[config.mk]
export PLATFORM = ihp-sg13g2
export DESIGN_NAME = sp_grouper
export DESIGN_NICKNAME = d
export VERILOG_FILES = /design/src/rtl/sp_grouper.sv
export SDC_FILE = /design/constraint.sdc
export NUM_CORES = 1
export LEC_CHECK = 0
export BUFFER_PORTS_ARGS = -buffer_cell sg13g2_buf_4
export CORE_UTILIZATION = 48
export CTS_CLUSTER_DIAMETER = 30
export DETAILED_ROUTE_END_ITERATION = 12
export PLACE_DENSITY = 0.71
export SYNTH_ARGS = -nofsm -noshare
export SYNTH_HDL_FRONTEND = slang
export SYNTH_SLANG_ARGS = --single-unit
[constraint.sdc]
create_clock -name clk -period 1.3 [get_ports clk]
set_input_delay 0.26 -clock clk [delete_from_list [all_inputs] [get_ports clk]]
set_output_delay 0.26 -clock clk [all_outputs]
set_load 0.05 [all_outputs]
[src/rtl/sp_grouper.sv]
// sp_grouper: serial-to-parallel input stage of the 16-point radix-4 FFT.
// It collects one complex sample per accepted cycle. Samples x[0..11] are
// stored. Each of x[12..15] is forwarded together with three stored samples,
// so the block emits group g = {x[g], x[g+4], x[g+8], x[g+12]} on the cycle
// after sample 12+g is accepted.
module sp_grouper #(
  parameter int WIDTH = 16
) (
  input  logic             clk,
  input  logic             rst_n,
  input  logic             sync_clr,
  input  logic             in_valid,
  input  logic [WIDTH-1:0] din_r,
  input  logic [WIDTH-1:0] din_i,
  output logic             out_valid,
  output logic [1:0]       out_grp,
  output logic             s_p_flag,
  output logic [WIDTH-1:0] dout0_r,
  output logic [WIDTH-1:0] dout0_i,
  output logic [WIDTH-1:0] dout1_r,
  output logic [WIDTH-1:0] dout1_i,
  output logic [WIDTH-1:0] dout2_r,
  output logic [WIDTH-1:0] dout2_i,
  output logic [WIDTH-1:0] dout3_r,
  output logic [WIDTH-1:0] dout3_i,
  output logic [3:0]       frame_cnt
);

  localparam int NSTORE = 12;

  logic [3:0]       cnt_r;
  logic [WIDTH-1:0] mem_re_r [NSTORE];
  logic [WIDTH-1:0] mem_im_r [NSTORE];
  logic [WIDTH-1:0] lane_re_r [4];
  logic [WIDTH-1:0] lane_im_r [4];
  logic             out_valid_r;
  logic [1:0]       out_grp_r;
  logic             s_p_flag_r;

  logic             accept_s;
  logic             emit_s;
  logic [1:0]       grp_s;
  logic [WIDTH-1:0] sel_re_s [3];
  logic [WIDTH-1:0] sel_im_s [3];

  // A resync on the same cycle wins over the sample, which is then dropped.
  assign accept_s = in_valid & ~sync_clr;
  // Counts 12..15 are the forwarded samples; each one completes a group.
  assign emit_s   = accept_s & (cnt_r >= 4'd12);
  assign grp_s    = cnt_r[1:0];

  // Pick the three stored operands of the group selected by the low count bits.
  always_comb begin
    for (int j = 0; j < 3; j++) begin
      sel_re_s[j] = mem_re_r[4*j];
      sel_im_s[j] = mem_im_r[4*j];
      case (grp_s)
        2'd0: begin
          sel_re_s[j] = mem_re_r[4*j];
          sel_im_s[j] = mem_im_r[4*j];
        end
        2'd1: begin
          sel_re_s[j] = mem_re_r[4*j+1];
          sel_im_s[j] = mem_im_r[4*j+1];
        end
        2'd2: begin
          sel_re_s[j] = mem_re_r[4*j+2];
          sel_im_s[j] = mem_im_r[4*j+2];
        end
        2'd3: begin
          sel_re_s[j] = mem_re_r[4*j+3];
          sel_im_s[j] = mem_im_r[4*j+3];
        end
        default: begin
          sel_re_s[j] = mem_re_r[4*j];
          sel_im_s[j] = mem_im_r[4*j];
        end
      endcase
    end
  end

  // Sample counter: advances on every accepted sample, 15 wraps to 0.
  always_ff @(posedge clk or negedge rst_n) begin
    if (!rst_n) begin
      cnt_r <= 4'd0;
    end else if (sync_clr) begin
      cnt_r <= 4'd0;
    end else if (in_valid) begin
      cnt_r <= cnt_r + 4'd1;
    end else begin
      cnt_r <= cnt_r;
    end
  end

  // Sample store for x[0..11]. A resync leaves the contents in place because
  // they are rewritten before the next frame reads them.
  always_ff @(posedge clk or negedge rst_n) begin
    if (!rst_n) begin
      for (int i = 0; i < NSTORE; i++) begin
        mem_re_r[i] <= '0;
        mem_im_r[i] <= '0;
      end
    end else begin
      for (int i = 0; i < NSTORE; i++) begin
        if (accept_s && (cnt_r == 4'(i))) begin
          mem_re_r[i] <= din_r;
          mem_im_r[i] <= din_i;
        end else begin
          mem_re_r[i] <= mem_re_r[i];
          mem_im_r[i] <= mem_im_r[i];
        end
      end
    end
  end

  // Lane data and group index load on an emitted group and hold otherwise.
  always_ff @(posedge clk or negedge rst_n) begin
    if (!rst_n) begin
      for (int j = 0; j < 4; j++) begin
        lane_re_r[j] <= '0;
        lane_im_r[j] <= '0;
      end
      out_grp_r <= 2'd0;
    end else if (emit_s) begin
      for (int j = 0; j < 3; j++) begin
        lane_re_r[j] <= sel_re_s[j];
        lane_im_r[j] <= sel_im_s[j];
      end
      lane_re_r[3] <= din_r;
      lane_im_r[3] <= din_i;
      out_grp_r    <= grp_s;
    end else begin
      for (int j = 0; j < 4; j++) begin
        lane_re_r[j] <= lane_re_r[j];
        lane_im_r[j] <= lane_im_r[j];
      end
      out_grp_r <= out_grp_r;
    end
  end

  // Valid strobe and frame-start pulse. Both are single-cycle because they
  // follow emit_s directly, and emit_s is already low during a resync.
  always_ff @(posedge clk or negedge rst_n) begin
    if (!rst_n) begin
      out_valid_r <= 1'b0;
      s_p_flag_r  <= 1'b0;
    end else begin
      out_valid_r <= emit_s;
      s_p_flag_r  <= emit_s & (grp_s == 2'd0);
    end
  end

  assign out_valid = out_valid_r;
  assign out_grp   = out_grp_r;
  assign s_p_flag  = s_p_flag_r;
  assign frame_cnt = cnt_r;
  assign dout0_r   = lane_re_r[0];
  assign dout0_i   = lane_im_r[0];
  assign dout1_r   = lane_re_r[1];
  assign dout1_i   = lane_im_r[1];
  assign dout2_r   = lane_re_r[2];
  assign dout2_i   = lane_im_r[2];
  assign dout3_r   = lane_re_r[3];
  assign dout3_i   = lane_im_r[3];

endmodule

# After elaboration in Yosys (flattened, before gate mapping)
# Cells that the tools add are included.
[word_totals] out_inout_bits=136 input_bits=36 wordCells=79 reg_bits=520
[classes] n_eq_ne=14 magnitude_cmp=1 addsub=1 n_mux=8 bitwise_logic=4 reduce_logical=15
[op_table] operator="one-hot mux 16 bit (4 select lines)" n=6
[op_table] operator="== test 4 x 3 -> 1 bit (second input constant)" n=4
[op_table] operator="== test 4 bit (second input constant)" n=4
[op_table] operator="logical AND 1 bit" n=12
[op_table] operator="== test 4 x 2 -> 1 bit (second input constant)" n=2
[op_table] operator="two-way mux 4 bit" n=2
[op_table] operator="adder 4 x 1 -> 4 bit (second input constant)" n=1
[op_table] operator="== test 2 bit (second input constant)" n=2
[op_table] operator="== test 4 x 1 -> 1 bit (second input constant)" n=1
[op_table] operator=">= comparator 4 bit (second input constant)" n=1
[op_table] operator="logical NOT 4 bit" n=1
[op_table] operator="bitwise AND 1 bit" n=3
[op_table] operator="== test 2 x 1 -> 1 bit (second input constant)" n=1
[op_table] operator="logical NOT 2 bit" n=1
[op_table] operator="nonzero test 2 bit" n=1
[op_table] operator="NOT 1 bit" n=1

# Logic depth before layout (Yosys ltp)
# Gate-level depths: netlist of run 1.
[depth] ltp_word=4 mapped_depth=10

# Least setup slack after synthesis of run 1
# OpenSTA, ideal clock, no wires.
[synth_timing] kind="register to register" from="register cnt_r[2] (netlist: frame_cnt[2])" to="register lane_re_r, in the netlist dout0_r[0]" stages_incl_launch_ff=11 setup_ps=123 period_less_slack_ps=1355 path_buffers=6 slack_ps=-55 arrival_time_ps=1232 required_ps=1177 cell_sequence="dfrbpq_1 > buf_8 > nand3b_1 > buf_4 > or2_1 > buf_8 > inv_4 > buf_16 > buf_16 > buf_16 > mux2_1"
[synth_via] elab_chain_cells=2
[synth_lines] item="start, declared" line_no="31" rtl="logic [3:0] cnt_r;"
[synth_lines] item="start signal, assigned" line_no="89" rtl="cnt_r <= cnt_r + 4'd1;"
[synth_lines] item="start signal, assigned" line_no="91" rtl="cnt_r <= cnt_r;"
[synth_lines] item=">= comparator 4 bit" line_no="49" rtl="assign emit_s = accept_s & (cnt_r >= 4'd12);"
[synth_lines] item="bitwise AND 1 bit" line_no="49"
[synth_lines] item="end signal, assigned by index" line_no="126" rtl="lane_re_r[j] <= sel_re_s[j];"
[synth_lines] item="end signal, assigned by index" line_no="134" rtl="lane_re_r[j] <= lane_re_r[j];"
[synth_lines] item="end, declared" line_no="34" rtl="logic [WIDTH-1:0] lane_re_r [4];"
# No other way between the ends.
# A chain may end at the register's enable or synchronous reset.

# Final worst setup path of run 1
[layout_timing] from="register cnt_r[0] (netlist: frame_cnt[0])" to="register lane_re_r, in the netlist dout0_r[15]"
[layout_via] elab_chain_cells=2
[layout_lines] item=">= comparator 4 bit, or another cell as far along" line_no="49"
[layout_lines] item="bitwise AND 1 bit / one-hot mux 16 bit (4 select lines) (equally long branches)" line_no="49, 57"
# Parallel ways exist; a longest one is shown, timed or not.

==> results.tsv, run 1 <==
metric	value	unit
status	finished, violations left	
failing checks	max-fanout violations	
via count	12699	
FF+latch count, synth	520	
die area	0.107	mm²
global-route usage over all layers	9.12	%
Metal3 WL post-DR	32.5	mm
clk slew on worst S/H paths	0.02	ns
Clk Latency, worst-skew pair	0.40	ns
Int Power	47.7	mW
unrepaired setup endpoints after global routing	yes	
core area	0.0837	mm²
Nets	1888	
cts bufs inserted	179	
P_leak	2450	nW
Top Layer Used	Metal5	
fin. max-slew vios	0	
Initial Utilization	48.8	%
row count	76	
first-pass GRT wire length	113	mm
Die Ht	327	µm
Crit path required time	1.59	ns
Crit Path Category	reg2reg	
pre-CTS WS	-0.167	ns
syn avg cell area	30.9	µm²
Layout Cells excl Fill	1934	
cells after synthesis	1322	
top-area cell type share of the netlist area	62.3	%
most frequent cells in the layout	dfrbpq_1, mux2_1, buf_16	
Pwr Density	1030	mW/mm²
gr ovfl total	0	
top cell type by total area after synthesis	dfrbpq_1	
drt wl/cell	38.6	µm
# DRC	0	
largest net degree at the start of global routing	17	
share of cells above drive strength 1	30.7	%
Port Buf Inserts	171	
Metal4 routed WL	601	µm
YS warnings	1	
Psw	9.11	mW
Tcrit/Tclk final	97.4	%
most common cell after layout, fill and taps aside	dfrbpq_1	
endpoints failing hold	0	
Tap Cells	0	
max-fanout violation count	1	
Final ANT Viol Nets	0	
hold crit path type	in2reg	
1st-iter DRT viols	516	
vias in the first global route	14412	
CP arrival	1.55	ns
Final WS setup	0.0342	ns
DIE WIDTH	327	µm
share of the yosys chip area belonging to registers	62.3	%
Total Wirelength	74.7	mm
CTS root buffer	buf_16	
initial antenna violation count	0	
drt via density	6.57	
FMAX	0.790	GHz
Synth area leaders	dfrbpq_1, mux2_1, mux4_1	
diode count	0	
Synthesized Nets	1358	
Post-DP HPWL	51.6	mm
Syn Std Cell Area	0.0409	mm²
CTS tree	done	
unique cell type count in the Yosys netlist	26	
clk sinks	520	
number of cells after detailed placement	1634	
critical path fanouts, max	8	
switching part of the total power	16.0	%
Comb pwr share	5.4	%
maximum vdd ir drop	18.4	mV
Metal2 wire length	41.5	mm
Clock Skews	0.0222	ns
Worst Setup End Kind	flop	
num ports	172	
Area Growth Syn to Fin	34.8	%
Clk network pwr share	51.7	%
Final min period	1.27	ns
DRT Pass-1 Iters	4	
MaxCap Viol Count	0	
GPL Wtd Cong	0.486	
Setup violations, final	0	
worst relative slew slack	88.8	%
Max H-tree Level	5	
register share of total power	42.9	%
Worst setup SP type	flop	
Clock Tree Buf Depth	4	
Slew @ Worst Pin	0.280	ns
==> state kept, by name (all words and copies together) (netlist names) <==
register and flops:
dout0_i 16, dout0_r 16, dout1_i 16, dout1_r 16
dout2_i 16, dout2_r 16, dout3_i 16, dout3_r 16
frame_cnt 4, mem_im_r 192, mem_re_r 192, out_grp 2
out_valid 1, s_p_flag 1
==> layout make-up <==
| cell class | count | area [µm²] |
|---|---|---|
| fill | 3255 | 28600 |
| sequential | 520 | 25500 |
| multi-input combinational | 642 | 13400 |
| clock buffer | 206 | 8870 |
| timing repair buffer | 506 | 6950 |
| clock inverter | 57 | 386 |
| inverter | 3 | 23.6 |
==> cells by family after synthesis <==
kind of cell / share of synthesized area [%]
mux: 31.8
xor+xnor: 0.142
flops: 62.3
simple gates: 0.679
buf+inv: 5.11
==> metal layers <==
metal	global-route usage, %	up-vias
Metal5	0	-
Metal2	22.8	6091
Metal4	0.0517	4
Metal1	-	6518
Metal3	14.4	86
==> cell usage after synthesis <==
| cell | count |
|---|---|
| buf_4 | 14 |
| inv_4 | 1 |
| xor2_1 | 1 |
| nand2b_1 | 3 |
| nor4_2 | 1 |
| dfrbpq_1 | 520 |
| nor2_1 | 5 |
| nor3_1 | 3 |
| mux2_1 | 514 |
| buf_16 | 4 |
| xnor2_1 | 3 |
| inv_2 | 1 |
| and4_1 | 1 |
| and2_1 | 1 |
| nand4_1 | 2 |
| buf_8 | 38 |
| mux4_1 | 96 |
| buf_1 | 73 |
| nand2_1 | 2 |
| inv_1 | 1 |
| buf_2 | 28 |
| or2_1 | 1 |
| nor2b_1 | 1 |
| nand3_1 | 1 |
| nand3b_1 | 1 |
| nor4_1 | 6 |
==> worst max-delay path, cell delays in order (launching register included) <==
cell and delay, ns:
dfrbpq_2 0.23, buf_8 0.10, buf_1 0.09, buf_1 0.13, buf_4 0.19, mux4_1 0.28
mux2_1 0.12
==> power groups by stage <==
stage	logic, mW	clock network [mW]	registers [mW]
after floorplan	2.04	0	24.3
after global placement	2.87	0	24.4
after detailed placement	2.92	0	24.5
after CTS	2.99	29.4	24.4
after global routing	3.25	30.3	24.5
final	3.04	29.4	24.4
==> per-stage QoR <==
| stage | setup TNS, ns | hold slack [ns] | util [%] | total power [mW] | cell area [µm²] |
|---|---|---|---|---|---|
| after floorplan | -0.468 | 0.299 | - | 26.4 | 40900 |
| after global placement | -17.62 | 0.308 | 53.7 | 27.3 | 45000 |
| after detailed placement | -20.13 | 0.309 | 53.8 | 27.4 | 45000 |
| after CTS | 0 | 0.0208 | 64.9 | 56.8 | 54400 |
| after global routing | -1.42 | 0.00349 | 65.9 | 58.0 | 55100 |
| final | 0 | 0.0764 | 65.9 | 56.8 | 55100 |
==> worst paths after layout <==
kind	from	to	slack (ns)	depth (start not counted)
setup / recovery	frame_cnt[0]	dout0_r[15]	0.03	6
hold / removal	din_r[11]	dout3_r[11]	0.08	2
setup reg to reg	frame_cnt[0]	dout0_r[15]	0.03	6
hold reg to reg	mem_im_r[70]	mem_im_r[70]	0.31	1
max in group asynchronous	rst_n	mem_im_r[169]	0.47	5
min in group asynchronous	rst_n	mem_re_r[179]	0.32	2
==> timing repair <==
action,CTS,global route
setup buffers,3,22
pin swaps,0,6
hold buffers,0,12
endpoints found under the hold margin,0,34
endpoints found under the setup margin,89,267
resized for setup,15,40
Power figures use the tool's default switching activity.
==> run 2, diff against run 1 <==
--- a/config.mk
+++ b/config.mk
@@ -7,9 +7,10 @@
 export LEC_CHECK = 0
 export BUFFER_PORTS_ARGS = -buffer_cell sg13g2_buf_4
 export CORE_UTILIZATION = 48
+export CTS_BUF_LIST = sg13g2_buf_4 sg13g2_buf_8
 export CTS_CLUSTER_DIAMETER = 30
 export DETAILED_ROUTE_END_ITERATION = 12
-export PLACE_DENSITY = 0.71
+export PLACE_DENSITY = 0.69
 export SYNTH_ARGS = -nofsm -noshare
 export SYNTH_HDL_FRONTEND = slang
 export SYNTH_SLANG_ARGS = --single-unit
==> constraint.sdc (replaced) <==
create_clock -name clk -period 1.54 [get_ports clk]
set_input_delay 0.308 -clock clk [delete_from_list [all_inputs] [get_ports clk]]
set_output_delay 0.308 -clock clk [all_outputs]
set_load 0.05 [all_outputs]
==> run 2 against run 1 <==
  * The flow still finishes with violations (max-fanout violations)
  * Setup slack lost 0.0095 ns
  * Sequential share of layout area grew 5.5 points
  * Final cell count shrank 2.9%
==> results.tsv, run 2 (synthesized netlist as in run 1, its figures left out) <==
metric	value	unit
status	finished, violations left	
failing checks	max-fanout violations	
Clk Latency, worst-skew pair	0.44	ns
P_leak	2600	nW
Final min period	1.52	ns
critical path endpoint	mem_im_r[131]	
maximum vdd ir drop	10.2	mV
CTS tree	done	
critical path fanouts, max	8	
reg-to-reg slack, setup	0.18	ns
Slew @ Worst Pin	0.437	ns
Worst Setup End Kind	flop	
Final WS setup	0.0248	ns
Crit Path Category	in2reg	
cts bufs inserted	178	
crit-path max cell delay	0.36	ns
num ports	172	
Clock Skews	0.0170	ns
design area	0.0492	mm²
most frequent cells in the layout	dfrbpq_1, mux2_1, buf_8	
core area	0.0837	mm²
endpoints failing hold	0	
Tap Cells	0	
# DRC	0	
fin. max-slew vios	0	
sum of negative setup slack	0	ns
clk sinks	520	
Port Buf Inserts	171	
1st-iter DRT viols	456	
top flop regs	mem_im_r x192, mem_re_r x192	
pre-CTS WS	0.0195	ns
worst relative slew slack	82.6	%
die area	0.107	mm²
R2R cell count	5	
FMAX	0.660	GHz
Crit path required time	1.84	ns
gr ovfl total	0	
DIE WIDTH	327	µm
Worst path slowest cell	dlygate4sd3_1	
Area Growth Syn to Fin	20.4	%
vias in the first global route	14070	
initial antenna violation count	0	
hold crit path type	in2reg	
RR Startpoint	frame_cnt[3]	
CTS root buffer	buf_8	
via count	12267	
unrepaired setup endpoints after global routing	no	
Worst R2R End	mem_im_r[131]	
Metal2 wire length	39.1	mm
diode count	0	
Worst setup SP type	input pin	
MaxCap Viol Count	0	
CP most frequent cell	buf_4	
Tcrit/Tclk final	98.4	%
Max H-tree Level	5	
GPL Wtd Cong	0.489	
critical-path cell list	dlygate4sd3_1, buf_4, nand2b_1, nor4_1, buf_4, buf_1, mux2_1	
CP Launch Point	sync_clr	
drt via density	6.53	
row count	76	
Post-DP HPWL	50.7	mm
share of cells above drive strength 1	27.5	%
clk slew on worst S/H paths	0.03	ns
Total Wirelength	71.2	mm
Die Ht	327	µm
Metal4 routed WL	419	µm
CP arrival	1.82	ns
Metal3 WL post-DR	31.7	mm
global-route usage over all layers	8.81	%
drt wl/cell	37.9	µm
most common cell after layout, fill and taps aside	dfrbpq_1	
first-pass GRT wire length	109	mm
Final ANT Viol Nets	0	
largest net degree at the start of global routing	17	
Clock Tree Buf Depth	4	
Nets	1831	
Area after DPL	0.0441	mm²
DRT Pass-1 Iters	4	
Setup violations, final	0	
Initial Utilization	48.8	%
max-fanout violation count	1	
Pwr Density	756	mW/mm²
## run 2: cell count changes in the layout (fill, tap and decap cells not counted), moves of 3 or more
cell	change
buf_1	+12
buf_4	+4
inv_1	+6
buf_16	-196
buf_8	+134
nor4_1	+6
buf_2	-7
dlygate4sd3_1	-11
nor4_2	-6
nor3_1	+3
nor3_2	-3
## run 2: final cells by class
type                    instances  area [µm²]
flip-flops and latches        520       25500
clock inverters                65         437
fillers                      3827       34500
inverters                       3        23.6
repair buffers                450        5310
multi-input cells             642       13300
clock buffers                 198        4670
## run 2: layer usage
| layer | GRT usage (%) | share of wire [%] | up-vias |
|---|---|---|---|
| Metal1 | - | - | 6384 |
| Metal2 | 21.6 | 55 | 5830 |
| Metal3 | 14.3 | 44 | 53 |
| Metal4 | 0 | 0.59 | 0 |
| Metal5 | 0 | 0 | - |
## run 2: how the worst min path moves through the flow
stage / cells after the start / startpoint / end
2_1_floorplan: 1 / mem_im_r[100] / mem_im_r[100]
3_3_place_gp: 1 / mem_im_r[169] / mem_im_r[169]
3_5_place_dp: 1 / mem_re_r[168] / mem_re_r[168]
4_1_cts: 2 / sync_clr / frame_cnt[2]
5_1_grt: 2 / din_i[5] / mem_im_r[37]
6_report: 2 / din_r[10] / dout3_r[10]
## run 2: where the power goes
| part | switching [mW] | internal [mW] |
|---|---|---|
| Clock | 4.69 | 9.60 |
| Sequential | 0.463 | 20.1 |
| Combinational | 0.926 | 1.50 |
## run 2: what timing repair did
action	4_1_cts	5_1_grt
hold endpoints to repair	0	4
resized for setup	6	2
setup buffers	0	0
hold buffers	0	1
setup endpoints to repair	2	2
## run 2: stage by stage
step                power (mW)  cells  hold slack [ns]  util, %
finish                    37.2   1878           0.0872     58.8
global route              38.3   1878          0.00700     58.8
CTS                       37.3   1877          0.00127     58.8
detailed placement        23.1   1614            0.309     52.7
global placement          23.0   1614            0.307     52.7
floorplan                 22.3   1322            0.299        -
## run 2: critical path, delay by kind of cell
kind	cells	cell delay, ns
simple gates	2	0.47
mux	1	0.18
buf+inv	4	0.86
==> run 3, diff against run 2 <==
--- a/config.mk
+++ b/config.mk
@@ -5,12 +5,13 @@
 export SDC_FILE = /design/constraint.sdc
 export NUM_CORES = 1
 export LEC_CHECK = 0
+export ABC_AREA = 1
 export BUFFER_PORTS_ARGS = -buffer_cell sg13g2_buf_4
-export CORE_UTILIZATION = 48
+export CORE_UTILIZATION = 65
 export CTS_BUF_LIST = sg13g2_buf_4 sg13g2_buf_8
 export CTS_CLUSTER_DIAMETER = 30
 export DETAILED_ROUTE_END_ITERATION = 12
-export PLACE_DENSITY = 0.69
+export PLACE_DENSITY = 0.89
 export SYNTH_ARGS = -nofsm -noshare
 export SYNTH_HDL_FRONTEND = slang
 export SYNTH_SLANG_ARGS = --single-unit
==> run 3 against run 2 <==
  * The run still ends with max-fanout violations unresolved
  * Count of clock-buffer cells in the layout fell by 6
  * Synthesized cell count is 90% higher
  * Clock skew rose by 0.0043 ns
  * Combinational power rose by 52%
  * Setup slack worse by 0.0042 ns
  * Hold slack improved by 0.0015 ns
==> results.tsv, run 3 <==
metric	value	unit
MaxCap Viol Count	0	
Worst Hold Depth	2	
vias in the first global route	22189	
gr ovfl total	0	
Slew @ Worst Pin	0.297	ns
critical-path cell list	buf_2, buf_2, buf_1, buf_2, nand3_1, nand3_1, nor2_1, nor2_1	
Synth area leaders	dfrbpq_1, o21ai_1, nand2_1	
diode count	0	
FF+latch count, synth	520	
maximum vdd ir drop	11.4	mV
via count	23437	
R2R cell count	8	
Final min period	1.52	ns
drt wl/cell	36.8	µm
min-delay src	sync_clr	
Final ANT Viol Nets	0	
Worst setup SP type	flop	
Crit Path Category	reg2reg	
most common cell in the synthesized netlist	dfrbpq_1	
Syn Std Cell Area	0.0425	mm²
Worst R2R End	dout1_i[11]	
P_leak	1360	nW
delay-heaviest family, CP	buffers and inverters	
worst relative slew slack	88.2	%
hold crit path type	in2reg	
Setup violations, final	0	
Area after DPL	0.0459	mm²
hold endpoint	frame_cnt[3]	
GPL Wtd Cong	0.530	
Port Buf Inserts	171	
unique cell type count in the Yosys netlist	19	
Initial Utilization	65.8	%
CP arrival	1.79	ns
row count	67	
design area	0.0508	mm²
clk slew on worst S/H paths	0.02	ns
global-route usage over all layers	17.6	%
# DRC	0	
Die Ht	291	µm
FMAX	0.658	GHz
num ports	172	
failing checks	max-fanout violations	
Worst path slowest cell	dfrbpq_2	
initial antenna violation count	0	
YS warnings	1	
DIE WIDTH	291	µm
RR Startpoint	frame_cnt[1]	
WP buf/inv	4	
1st-iter DRT viols	2893	
CTS root buffer	buf_8	
Tap Cells	0	
Max H-tree Level	5	
critical path fanouts, max	8	
max-fanout violation count	1	
Nets	3117	
Filler Cells Inserted	2007	
unrepaired setup endpoints after global routing	no	
crit-path max cell delay	0.26	ns
Clock Skews	0.0212	ns
status	finished, violations left	
Pwr Density	785	mW/mm²
ys flop type	dfrbpq_1	
Synthesized Nets	2551	
cells after synthesis	2515	
Clk Latency, worst-skew pair	0.42	ns
clk sinks	520	
most common cell after layout, fill and taps aside	dfrbpq_1	
Post-DP HPWL	68.9	mm
share of the yosys chip area belonging to registers	60.0	%
cts bufs inserted	162	
fin. max-slew vios	0	
reg-to-reg slack, setup	0.02	ns
endpoints failing hold	0	
drt via density	7.41	
number of cells after detailed placement	2913	
Worst Setup End Kind	flop	
largest net degree at the start of global routing	17	
Layout Cells excl Fill	3161	
hold_buf cts	0	
CP most frequent cell	buf_2	
die area	0.0844	mm²
top cell type by total area after synthesis	dfrbpq_1	
Tcrit/Tclk final	98.7	%
most frequent cells after synthesis	dfrbpq_1, nand2_1, o21ai_1	
Crit path required time	1.81	ns
top flop regs	mem_im_r x192, mem_re_r x192	
first-pass GRT wire length	174	mm
Total Wirelength	116	mm
core area	0.0646	mm²
share of cells above drive strength 1	15.9	%
Clock Tree Buf Depth	4	
top-area cell type share of the netlist area	60.0	%
CTS tree	done	
hold slack	0.0887	ns
Area Growth Syn to Fin	19.7	%
DRT Pass-1 Iters	5	
most frequent cells in the layout	dfrbpq_1, nand2_1, o21ai_1	
syn avg cell area	16.9	µm²
==> run 3: changes by cell type in the layout (fill, tap and decap cells not counted), moves of 9 or more <==
cell     delta
nand3_1   +284
nand2_1   +496
mux2_1    -514
mux4_1     -96
o21ai_1   +482
buf_8      -24
nor2_1    +307
nor2_2      +9
buf_1     +178
a21oi_1    +34
inv_1     +130
buf_2      +11
==> run 3: area by class of cell <==
class | count | area, µm² | share of cell area [%]
clock inverter | 52 | 339 | 0.668
clock buffer | 192 | 4530 | 8.91
multi-input combinational | 1645 | 13500 | 26.5
inverter | 137 | 753 | 1.48
sequential | 520 | 25500 | 50.1
timing repair buffer | 615 | 6220 | 12.2
==> run 3: worst max path at each step <==
stage | to | from | cells past startpoint | slack (ns)
6_report | dout1_i[11] | frame_cnt[1] | 8 | 0.02
5_1_grt | dout1_i[11] | frame_cnt[1] | 8 | 0.0004
4_1_cts | frame_cnt[0] | frame_cnt[0] | 3 | 0.07
3_5_place_dp | mem_im_r[101] | frame_cnt[1] | 8 | -0.01
3_3_place_gp | mem_re_r[135] | sync_clr | 9 | 0.07
2_1_floorplan | mem_im_r[176] | frame_cnt[0] | 10 | 0.35
==> run 3: routing by layer <==
metal	global-route usage (%)	up-vias	wire length [µm]
Metal1	-	9858	-
Metal2	43.8	11010	50800
Metal3	24.5	2467	46200
Metal4	4.48	102	18500
Metal5	0.114	-	865
==> run 3: cells by family (layout without fill, tap and decap cells) <==
| kind of cell | after synthesis | count (layout) | share of synthesized area [%] |
|---|---|---|---|
| AOI/OAI and AO/OA | 517 | 517 | 11.1 |
| buffers and inverters | 350 | 996 | 8.25 |
| DFF | 520 | 520 | 60.0 |
| and+or+nand+nor | 1128 | 1128 | 20.7 |
==> run 3: worst reg2reg max path: cells and delay by family, from the launching register on <==
family / cells / stage delay (ns)
buf+inv: 4 / 0.74
simple gates: 4 / 0.39
flops: 1 / 0.26
==> run 3: what timing repair did <==
| item | in CTS | in global routing |
|---|---|---|
| endpoints found under the setup margin | 89 | 4 |
| setup buffers | 2 | 2 |
| resized for setup | 8 | 2 |
| pin swaps | 0 | 1 |
==> run 3: power by group <==
group          internal (mW)  switching (mW)  total [mW]
clock network           9.28            4.99        14.3
logic                   1.16            2.53        3.69
registers               21.0           0.903        21.9
==> run 3: stage by stage <==
| step | util (%) | total power, mW | setup TNS [ns] | setup slack, ns |
|---|---|---|---|---|
| 2_1_floorplan | - | 23.7 | 0 | 0.347 |
| 3_3_place_gp | 71.1 | 24.9 | 0 | 0.0743 |
| 3_5_place_dp | 71.1 | 25.1 | -0.0272 | -0.0129 |
| 4_1_cts | 78.7 | 39.5 | 0 | 0.0667 |
| 5_1_grt | 78.7 | 40.6 | 0 | 0.000444 |
| 6_report | 78.7 | 39.9 | 0 | 0.0206 |
